===== config.mk =====
export PLATFORM = asap7
export DESIGN_NAME = serial_subtractor_64_flat
export DESIGN_NICKNAME = d
export VERILOG_FILES = /design/src/rtl/serial_subtractor_64_if.sv /design/src/rtl/serial_subtractor_64.sv /design/src/flat_wrapper.sv
export SDC_FILE = /design/constraint.sdc
export NUM_CORES = 1
export LEC_CHECK = 0
export BUFFER_PORTS_ARGS = -buffer_cell BUFx2_ASAP7_75t_R
export CELL_PAD_IN_SITES_DETAIL_PLACEMENT = 0
export CELL_PAD_IN_SITES_GLOBAL_PLACEMENT = 2
export CORE_ASPECT_RATIO = 1.4
export CORE_MARGIN = 2
export CORE_UTILIZATION = 30
export CORNER = WC
export DETAILED_ROUTE_END_ITERATION = 12
export PLACE_DENSITY = 0.74
export SYNTH_ARGS = -nofsm -noshare
export SYNTH_HDL_FRONTEND = slang
export SYNTH_SLANG_ARGS = --single-unit

===== constraint.sdc =====
# times in ps, capacitances in fF
create_clock -name clk -period 449 [get_ports clk]
set_input_delay 67.35 -clock clk [delete_from_list [all_inputs] [get_ports clk]]
set_output_delay 67.35 -clock clk [all_outputs]
set_load 2 [all_outputs]

===== src/rtl/serial_subtractor_64_if.sv =====
// serial_subtractor_64_if: operand/result handshake bundle for serial_subtractor_64
interface serial_subtractor_64_if #(parameter int WIDTH = 64);
  logic             in_valid, in_ready, out_valid, out_ready, BORROW, OVF;
  logic [WIDTH-1:0] A, B, DIFF;
  modport master (output in_valid, A, B, out_ready, input in_ready, out_valid, DIFF, BORROW, OVF);
  modport slave  (input in_valid, A, B, out_ready, output in_ready, out_valid, DIFF, BORROW, OVF);
endinterface


===== src/rtl/serial_subtractor_64.sv =====
// serial_subtractor_64: multi-cycle A-B as A+~B+1, STEP bits per clock through one look-ahead slice
// Optional signed-overflow output enabled by `define SERIAL_SUB_OVF_EN
module serial_subtractor_64 #(
  parameter int WIDTH = 64,
  parameter int STEP  = 2
) (
  input logic clk,
  input logic rst_n,
  serial_subtractor_64_if.slave bus
);
  localparam int N  = WIDTH / STEP;
  localparam int CW = N > 1 ? $clog2(N) : 1;
  typedef enum logic [1:0] {IDLE, RUN, DONE} state_t;
  state_t state, state_nx;
  logic [WIDTH-1:0] a_sh, b_sh, diff;
  logic [CW-1:0] cnt;
  logic carry, borrow, ovf, accept, last;
  logic [STEP-1:0] g, p, sum;
  logic [STEP:0] c;
  function automatic logic [STEP:0] lookahead(input logic [STEP-1:0] gg, pp, input logic cin);
    logic [STEP:0] cc;
    cc[0] = cin;
    for (int i = 0; i < STEP; i++) cc[i+1] = gg[i] | (pp[i] & cc[i]);
    return cc;
  endfunction
  always_comb begin
    g      = a_sh[STEP-1:0] & b_sh[STEP-1:0];
    p      = a_sh[STEP-1:0] ^ b_sh[STEP-1:0];
    c      = lookahead(g, p, carry);
    sum    = p ^ c[STEP-1:0];
    accept = (state == IDLE) & bus.in_valid;
    last   = cnt == CW'(N - 1);
  end
  always_ff @(posedge clk or negedge rst_n)
    if (!rst_n) state <= IDLE;
    else state <= state_nx;
  always_comb
    state_nx = state == IDLE ? (bus.in_valid ? RUN : IDLE)
             : state == RUN  ? (last ? DONE : RUN)
             : (bus.out_ready ? IDLE : DONE);
  always_comb begin
    bus.in_ready  = state == IDLE;
    bus.out_valid = state == DONE;
    bus.DIFF      = diff;
    bus.BORROW    = borrow;
    bus.OVF       = ovf;
  end
  // Sum bits enter at the top of diff so the LSB slice ends up at bit 0 after N steps
  always_ff @(posedge clk or negedge rst_n)
    if (!rst_n) begin
      a_sh   <= '0;
      b_sh   <= '0;
      diff   <= '0;
      carry  <= 1'b0;
      cnt    <= '0;
      borrow <= 1'b0;
    end else if (accept) begin
      a_sh  <= bus.A;
      b_sh  <= ~bus.B;
      carry <= 1'b1;
      cnt   <= '0;
    end else if (state == RUN) begin
      a_sh  <= a_sh >> STEP;
      b_sh  <= b_sh >> STEP;
      diff  <= {sum, diff[WIDTH-1:STEP]};
      carry <= c[STEP];
      cnt   <= last ? '0 : cnt + CW'(1);
      if (last) borrow <= ~c[STEP];
    end
`ifdef SERIAL_SUB_OVF_EN
  logic sa, sb;
  always_ff @(posedge clk or negedge rst_n)
    if (!rst_n) begin
      sa  <= 1'b0;
      sb  <= 1'b0;
      ovf <= 1'b0;
    end else if (accept) begin
      sa <= bus.A[WIDTH-1];
      sb <= bus.B[WIDTH-1];
    end else if (state == RUN && last) ovf <= (sa ^ sb) & (sum[STEP-1] ^ sa);
`else
  assign ovf = 1'b0;
`endif
endmodule


===== src/flat_wrapper.sv =====
// flat-port wrapper written by rule: the top's interface ports become plain ports
module serial_subtractor_64_flat 
#(
  parameter int WIDTH = 64,
  parameter int STEP  = 2
)
  (clk, rst_n, bus_in_valid, bus_A, bus_B, bus_out_ready, bus_in_ready, bus_out_valid, bus_DIFF, bus_BORROW, bus_OVF);
  serial_subtractor_64_if #(.WIDTH(WIDTH)) bus_i ();
  input logic clk;
  input logic rst_n;
  input wire logic [$bits(bus_i.in_valid)-1:0] bus_in_valid;
  input wire logic [$bits(bus_i.A)-1:0] bus_A;
  input wire logic [$bits(bus_i.B)-1:0] bus_B;
  input wire logic [$bits(bus_i.out_ready)-1:0] bus_out_ready;
  output wire logic [$bits(bus_i.in_ready)-1:0] bus_in_ready;
  output wire logic [$bits(bus_i.out_valid)-1:0] bus_out_valid;
  output wire logic [$bits(bus_i.DIFF)-1:0] bus_DIFF;
  output wire logic [$bits(bus_i.BORROW)-1:0] bus_BORROW;
  output wire logic [$bits(bus_i.OVF)-1:0] bus_OVF;
  assign bus_i.in_valid = bus_in_valid;
  assign bus_i.A = bus_A;
  assign bus_i.B = bus_B;
  assign bus_i.out_ready = bus_out_ready;
  assign bus_in_ready = bus_i.in_ready;
  assign bus_out_valid = bus_i.out_valid;
  assign bus_DIFF = bus_i.DIFF;
  assign bus_BORROW = bus_i.BORROW;
  assign bus_OVF = bus_i.OVF;
  serial_subtractor_64 #(.WIDTH(WIDTH), .STEP(STEP)) u_core (.clk(clk), .rst_n(rst_n), .bus(bus_i));
endmodule

==> results of run 1 <==
-- Yosys cell counts, drive strengths merged, types with 2 or more instances --
master,number,area (um^2)
FA,2,0.408
DFFASRHQN,201,76.2
NAND2,3,0.262
OA21,65,6.63
OA211,5,0.583
AND3,6,0.539
AND2,3,0.321
BUF,75,6.24
AO221,64,9.33
AO32,64,7.46
OR3,63,5.51
AND5,2,0.233
AO21,71,6.65
INV,205,9.01
NOR2,62,5.42
-- logic make-up (layout without fill, tap and decap cells) --
group,Yosys count,in the layout
other cells,2,202
simple gates,144,144
fa+ha+maj,2,2
buf+inv,280,566
compound gates,271,271
flops,201,201
-- where the power goes --
part	internal (W)	leakage (nW)	switching (W)
clock network	0.000181	108	0.000146
logic	0.000495	1000	0.000489
registers	0.000708	490	0.0000605
total	0.00138	1600	0.000695
-- sequential cells by signal, indices dropped and copies added, names as in the netlist --
| signal | cells |
|---|---|
| u_core.state | 2 |
| u_core.bus.DIFF | 64 |
| u_core.carry | 1 |
| u_core.b_sh | 64 |
| u_core.a_sh | 64 |
| u_core.bus.BORROW | 1 |
| u_core.cnt | 5 |
-- tightest hold or removal path, cell delays in order --
cell,delay (ps)
BUFx2,23
AO32x1,27
AO21x1,26
-- routing by layer --
layer	vias to the layer above	routed length, um	share of wire (%)
M6	0	0	0
M1	3791	-	-
M7	-	0	0
M2	5805	1420	40
M4	122	322	9.1
M3	592	1640	47
M5	0	144	4.1
-- layout make-up --
| cell class | count | area [um^2] |
|---|---|---|
| fill | 2266 | 270 |
| sequential | 201 | 76.2 |
| multi-input combinational | 417 | 44.4 |
| timing repair buffer | 339 | 26.5 |
| inverter | 205 | 9.03 |
| tie | 202 | 8.84 |
| tap | 184 | 5.37 |
| clock buffer | 21 | 5.02 |
| clock inverter | 1 | 0.146 |
-- final timing paths --
path / endpoint / slack [ps] / cells past startpoint
setup / recovery: u_core.b_sh[62] / -2 / 6
hold / removal: u_core.a_sh[58] / 8 / 3
setup reg to reg: u_core.b_sh[62] / -2 / 6
hold reg to reg: u_core.bus.DIFF[62] / 86 / 1
max in group asynchronous: u_core.b_sh[49] / 296 / 4
min in group asynchronous: u_core.bus.DIFF[37] / 9 / 3
-- through the flow --
step / total power, W / utilization, % / area, um^2
6_report: 0.00208 / 39.4 / 175
3_3_place_gp: 0.00174 / 36.2 / 161
4_1_cts: 0.00209 / 39.1 / 174
3_5_place_dp: 0.00174 / 36.2 / 161
2_1_floorplan: 0.00157 / - / 145
5_1_grt: 0.00217 / 39.4 / 175
-- repair_timing --
| action | 4_1_cts | 5_1_grt |
|---|---|---|
| resized for setup | 9 | 6 |
| setup buffers | 3 | 7 |
| pin swaps | 0 | 0 |
| hold buffers | 94 | 9 |
| cloned | 1 | 2 |
| setup endpoints to repair | 2 | 49 |
| endpoints found under the hold margin | 157 | 9 |
==> impl_metrics.tcl, run 1 <==
set metrics [dict create \
    status "finished, violations left" \
    violations "negative setup slack" \
    clockBufferDepth 3 \
    r2r_start "u_core.state[0]" \
    synth_fa_ha_area_share_pct 0.300 \
    drc 0 \
    ys_ff_latch 201 \
    powerDensity_nw_per_um2 11900 \
    die-area_um2 642 \
    slew_headroom_pct 35.2 \
    setup_viol_count_final 1 \
    diodes 0 \
    path_cells "BUFx3 > BUFx2 > NAND3x2 > BUFx10 > OA211x2 > AO21x1" \
    syn_inst 900 \
    post-place-ws_ps 34.4 \
    crit_start "u_core.state[0]" \
    dieWidth_um 22.0 \
    top_usage_layer "M2" \
    crit_family "compound AO/OA/AOI/OAI gates" \
    htreeDepth 1 \
    num_io_pins 200 \
    ys.flop_type "DFFASRHQNx1" \
    layout_setup_ws_ps -2.03 \
    avgSynthCellArea_um2 0.151 \
    m4_usage_pct 2.16 \
    holdWs_ps 7.75 \
    ys_seq_area_share_pct 56.1 \
    dr.pass1.iters 5 \
    critPathBufInv 3 \
    clock_sinks 201 \
    cp_data_arrival_time_ps 563 \
    start_util_pct 30.5 \
    netlist_area_um2 136 \
    cts_buffers 13 \
    yosys_warnings 1 \
    min_period_ps 451 \
    vdd_ir_drop_max_mv 2.66 \
    via_count 10310 \
    async_reset_ff_share_pct 100 \
    clk_latency_ps 117 \
    clkTransAtPathRegs_ps 23 \
    grt_pass1_vias 9499 \
    ant_nets 0 \
    finalCritPeriodShare_pct 100 \
    synthDistinctLibCells 32 \
    layoutNonFillerInstCount 1570 \
    min_from "bus_A[58]" \
    grt_first_pass_wirelength_mm 5.31 \
    end_kind "flip-flop" \
    final_max_slew_viol_count 0 \
    crit_fanout 67 \
    setup_tns_ps -2.03 \
    synth-xor-area-share_pct 0 \
    dp_hpwl_mm 2.38 \
    drtIter0Drc 307 \
    cpMaxStageDelayCell "OA211x2" \
    max_cap_violations 0 \
    synth_comb_area_leader "compound AO/OA/AOI/OAI gates" \
    crit_type "reg -> reg" \
    vias_per_cell 6.57 \
    cp.required_ps 561 \
    hold_viol_final 0 \
    grt_usage_pct 6.33 \
    routedWlPerCell_um 2.25 \
    portBuffers 198 \
    overflow 0 \
    area_growth_pct 29.1 \
    drive_gt1_share_pct 33.8 \
    critPathLaunchType "flip-flop" \
    p_leak_nw 1600 \
    placed_cells 1432 \
    clock_skew_ps 11.9 \
    nNetsFinal 1513 \
    die-height_um 29.2 \
    place.gp.congestion 0.545 \
    rows 92 \
    critPathMaxStageDelay_ps 112 \
    hp-class "in -> reg" \
    core-area_um2 445 \
    synthSimpleGateAreaFrac_pct 9.61 \
    max_slew.worst_pin.slew_ps 207 \
    final_cell_mix "BUFx2, INVx1, DFFASRHQNx1, TIEHIx1, OA21x2" \
    max_freq_ghz 2.22 \
    root_buffer "BUFx8" \
    wl_mm 3.53 \
    use_m3_pct 12.2 \
    final_common_cell "BUFx2" \
    grt_util_m2_pct 14.8 \
    cts_tree "done" \
    synth_compound_area_share_pct 22.8 \
    grt_max_degree 68 \
]
Power figures use the tool's default switching activity.
==> inputs of run 2 (changes only) <==
Settings changed: CORE_ASPECT_RATIO 1.4 to 1.2.
==> impl_metrics.tcl, run 2 (synthesis results as in run 1) <==
set metrics [dict create \
    status "finished clean" \
    cp.required_ps 530 \
    htreeDepth 1 \
    critPathLaunchType "flip-flop" \
    nNetsFinal 1490 \
    hold_viol_final 0 \
    nFillCells 2231 \
    grt_first_pass_wirelength_mm 5.30 \
    vias_per_cell 6.66 \
    rr_worst_depth 6 \
    min_path_cells 3 \
    max_freq_ghz 2.28 \
    vdd_ir_drop_max_mv 3.49 \
    crit_fanout 53 \
    cpMaxStageDelayCell "DFFASRHQNx1" \
    combPwrFrac_pct 46.6 \
    overflow 0 \
    place.gp.congestion 0.537 \
    pwr-share-clk_pct 16.5 \
    portBuffers 198 \
    min_period_ps 438 \
    internal-power_w 0.00139 \
    clock_sinks 201 \
    seqCellArea_um2 76.2 \
    path_cells "BUFx3 > BUFx2 > NAND3x2 > OA21x2 > BUFx10 > AO221x1" \
    drc 0 \
    cts_buffers 14 \
    p_switching_w 0.000697 \
    num_io_pins 200 \
    wl_m4_um 346 \
    m3WireLength_mm 1.59 \
    diodes 0 \
    rrSetupSlack_ps 11 \
    root_buffer "BUFx8" \
    core-area_um2 444 \
    layoutNonFillerInstCount 1534 \
    die-area_um2 640 \
    min_to "u_core.a_sh[58]" \
    slew_headroom_pct 51.2 \
    placed_cells 1420 \
    final_cell_mix "BUFx2, INVx1, DFFASRHQNx1, TIEHIx1, OA21x2" \
    setup_viol_count_final 0 \
    crit_type "reg -> reg" \
    p_leak_nw 1580 \
    rsz0062_at_grt "true" \
    routedWlPerCell_um 2.26 \
    clk_latency_ps 115 \
    start_util_pct 30.6 \
    clkTransAtPathRegs_ps 22 \
    ant_nets 0 \
    end_kind "flip-flop" \
    setup_tns_ps 0 \
    via_count 10223 \
    drtIter0Drc 329 \
    clock_skew_ps 9.10 \
    final_max_slew_viol_count 0 \
    die-height_um 27.3 \
    multi_input_area_um2 44.5 \
    wl_mm 3.47 \
    grt_pass1_vias 9393 \
    area_growth_pct 27.9 \
    rows 85 \
    r2r_end "u_core.b_sh[61]" \
    max_cap_violations 0 \
    p_sw_share_pct 33.4 \
    powerDensity_nw_per_um2 12000 \
    drive_gt1_share_pct 32.8 \
    cts_tree "done" \
    max_slew.worst_pin.slew_ps 156 \
    min_from "bus_A[58]" \
    m2_length_mm 1.39 \
    dp_hpwl_mm 2.39 \
    finalCritPeriodShare_pct 97.6 \
    hp-class "in -> reg" \
    r2r_start "u_core.state[1]" \
    grt_usage_pct 6.33 \
    dieWidth_um 23.4 \
    power_frac_seq_pct 36.9 \
    critPathMaxStageDelay_ps 106 \
    clockBufferDepth 3 \
    final_common_cell "BUFx2" \
    grt_max_degree 73 \
    cp_data_arrival_time_ps 519 \
    dr.pass1.iters 4 \
]
[run 2: cell types whose count changed in the layout (fill, tap and decap cells not counted), moves of 2 or more]
cell and delta:
BUFx10 -3, BUFx16f +3, BUFx2 -20, BUFx4 -2
BUFx6f -2
[run 2: worst max-delay path by stage]
stage               startpoint                  end  slack, ps
2_1_floorplan  u_core.state[0]  u_core.bus.DIFF[10]         90
3_3_place_gp   u_core.state[1]        u_core.cnt[4]         36
3_5_place_dp   u_core.state[1]        u_core.cnt[4]         27
4_1_cts        u_core.state[1]         bus_in_ready       -0.2
5_1_grt        u_core.state[0]        bus_out_valid       -0.6
6_report       u_core.state[1]      u_core.b_sh[61]         11
[run 2: cell type report]
class / count / share of cell area (%)
clock buffer: 22 / 3.06
tap: 170 / 2.85
clock inverter: 2 / 0.243
sequential: 201 / 43.8
inverter: 205 / 5.19
multi-input combinational: 417 / 25.6
tie: 202 / 5.08
timing repair buffer: 315 / 14.2
[run 2: stage by stage]
step	hold slack, ps	util [%]	power (W)	setup WS (ps)	cell area, um^2
floorplan	39.1	-	0.00157	90.3	145
global placement	86.5	36.3	0.00173	36.0	161
detailed placement	85.2	36.3	0.00174	27.2	161
CTS	0.283	39.0	0.00210	-0.197	173
global route	0.247	39.2	0.00217	-0.584	174
finish	5.92	39.2	0.00208	10.7	174
[run 2: metal layers]
metal / global-route usage (%) / share of wire (%)
M7: 0 / 0
M6: 0 / 0
M5: 1.51 / 4.1
M4: 2.62 / 10
M3: 12.2 / 46
M2: 14.7 / 40
[run 2: power by group through the flow]
stage	Sequential [W]	Clock [W]	Combinational (W)
3_5_place_dp	0.000781	0	0.000959
6_report	0.000769	0.000343	0.000972
5_1_grt	0.000779	0.000363	0.00103
3_3_place_gp	0.000780	0	0.000953
4_1_cts	0.000770	0.000350	0.000977
2_1_floorplan	0.000772	0	0.000800
[run 2: critical path, delay by kind of cell, from the launching register on]
family	cells	cell delay, ps
flops	1	106
buf+inv	3	136
compound gates	2	108
simple gates	1	29
[run 2: what timing repair did]
action,CTS,global route
gates resized for setup,3,8
pin swaps,0,5
hold buffers,81,4
hold endpoints to repair,144,4
endpoints found under the setup margin,2,28
setup buffers,3,1
gates cloned,0,1
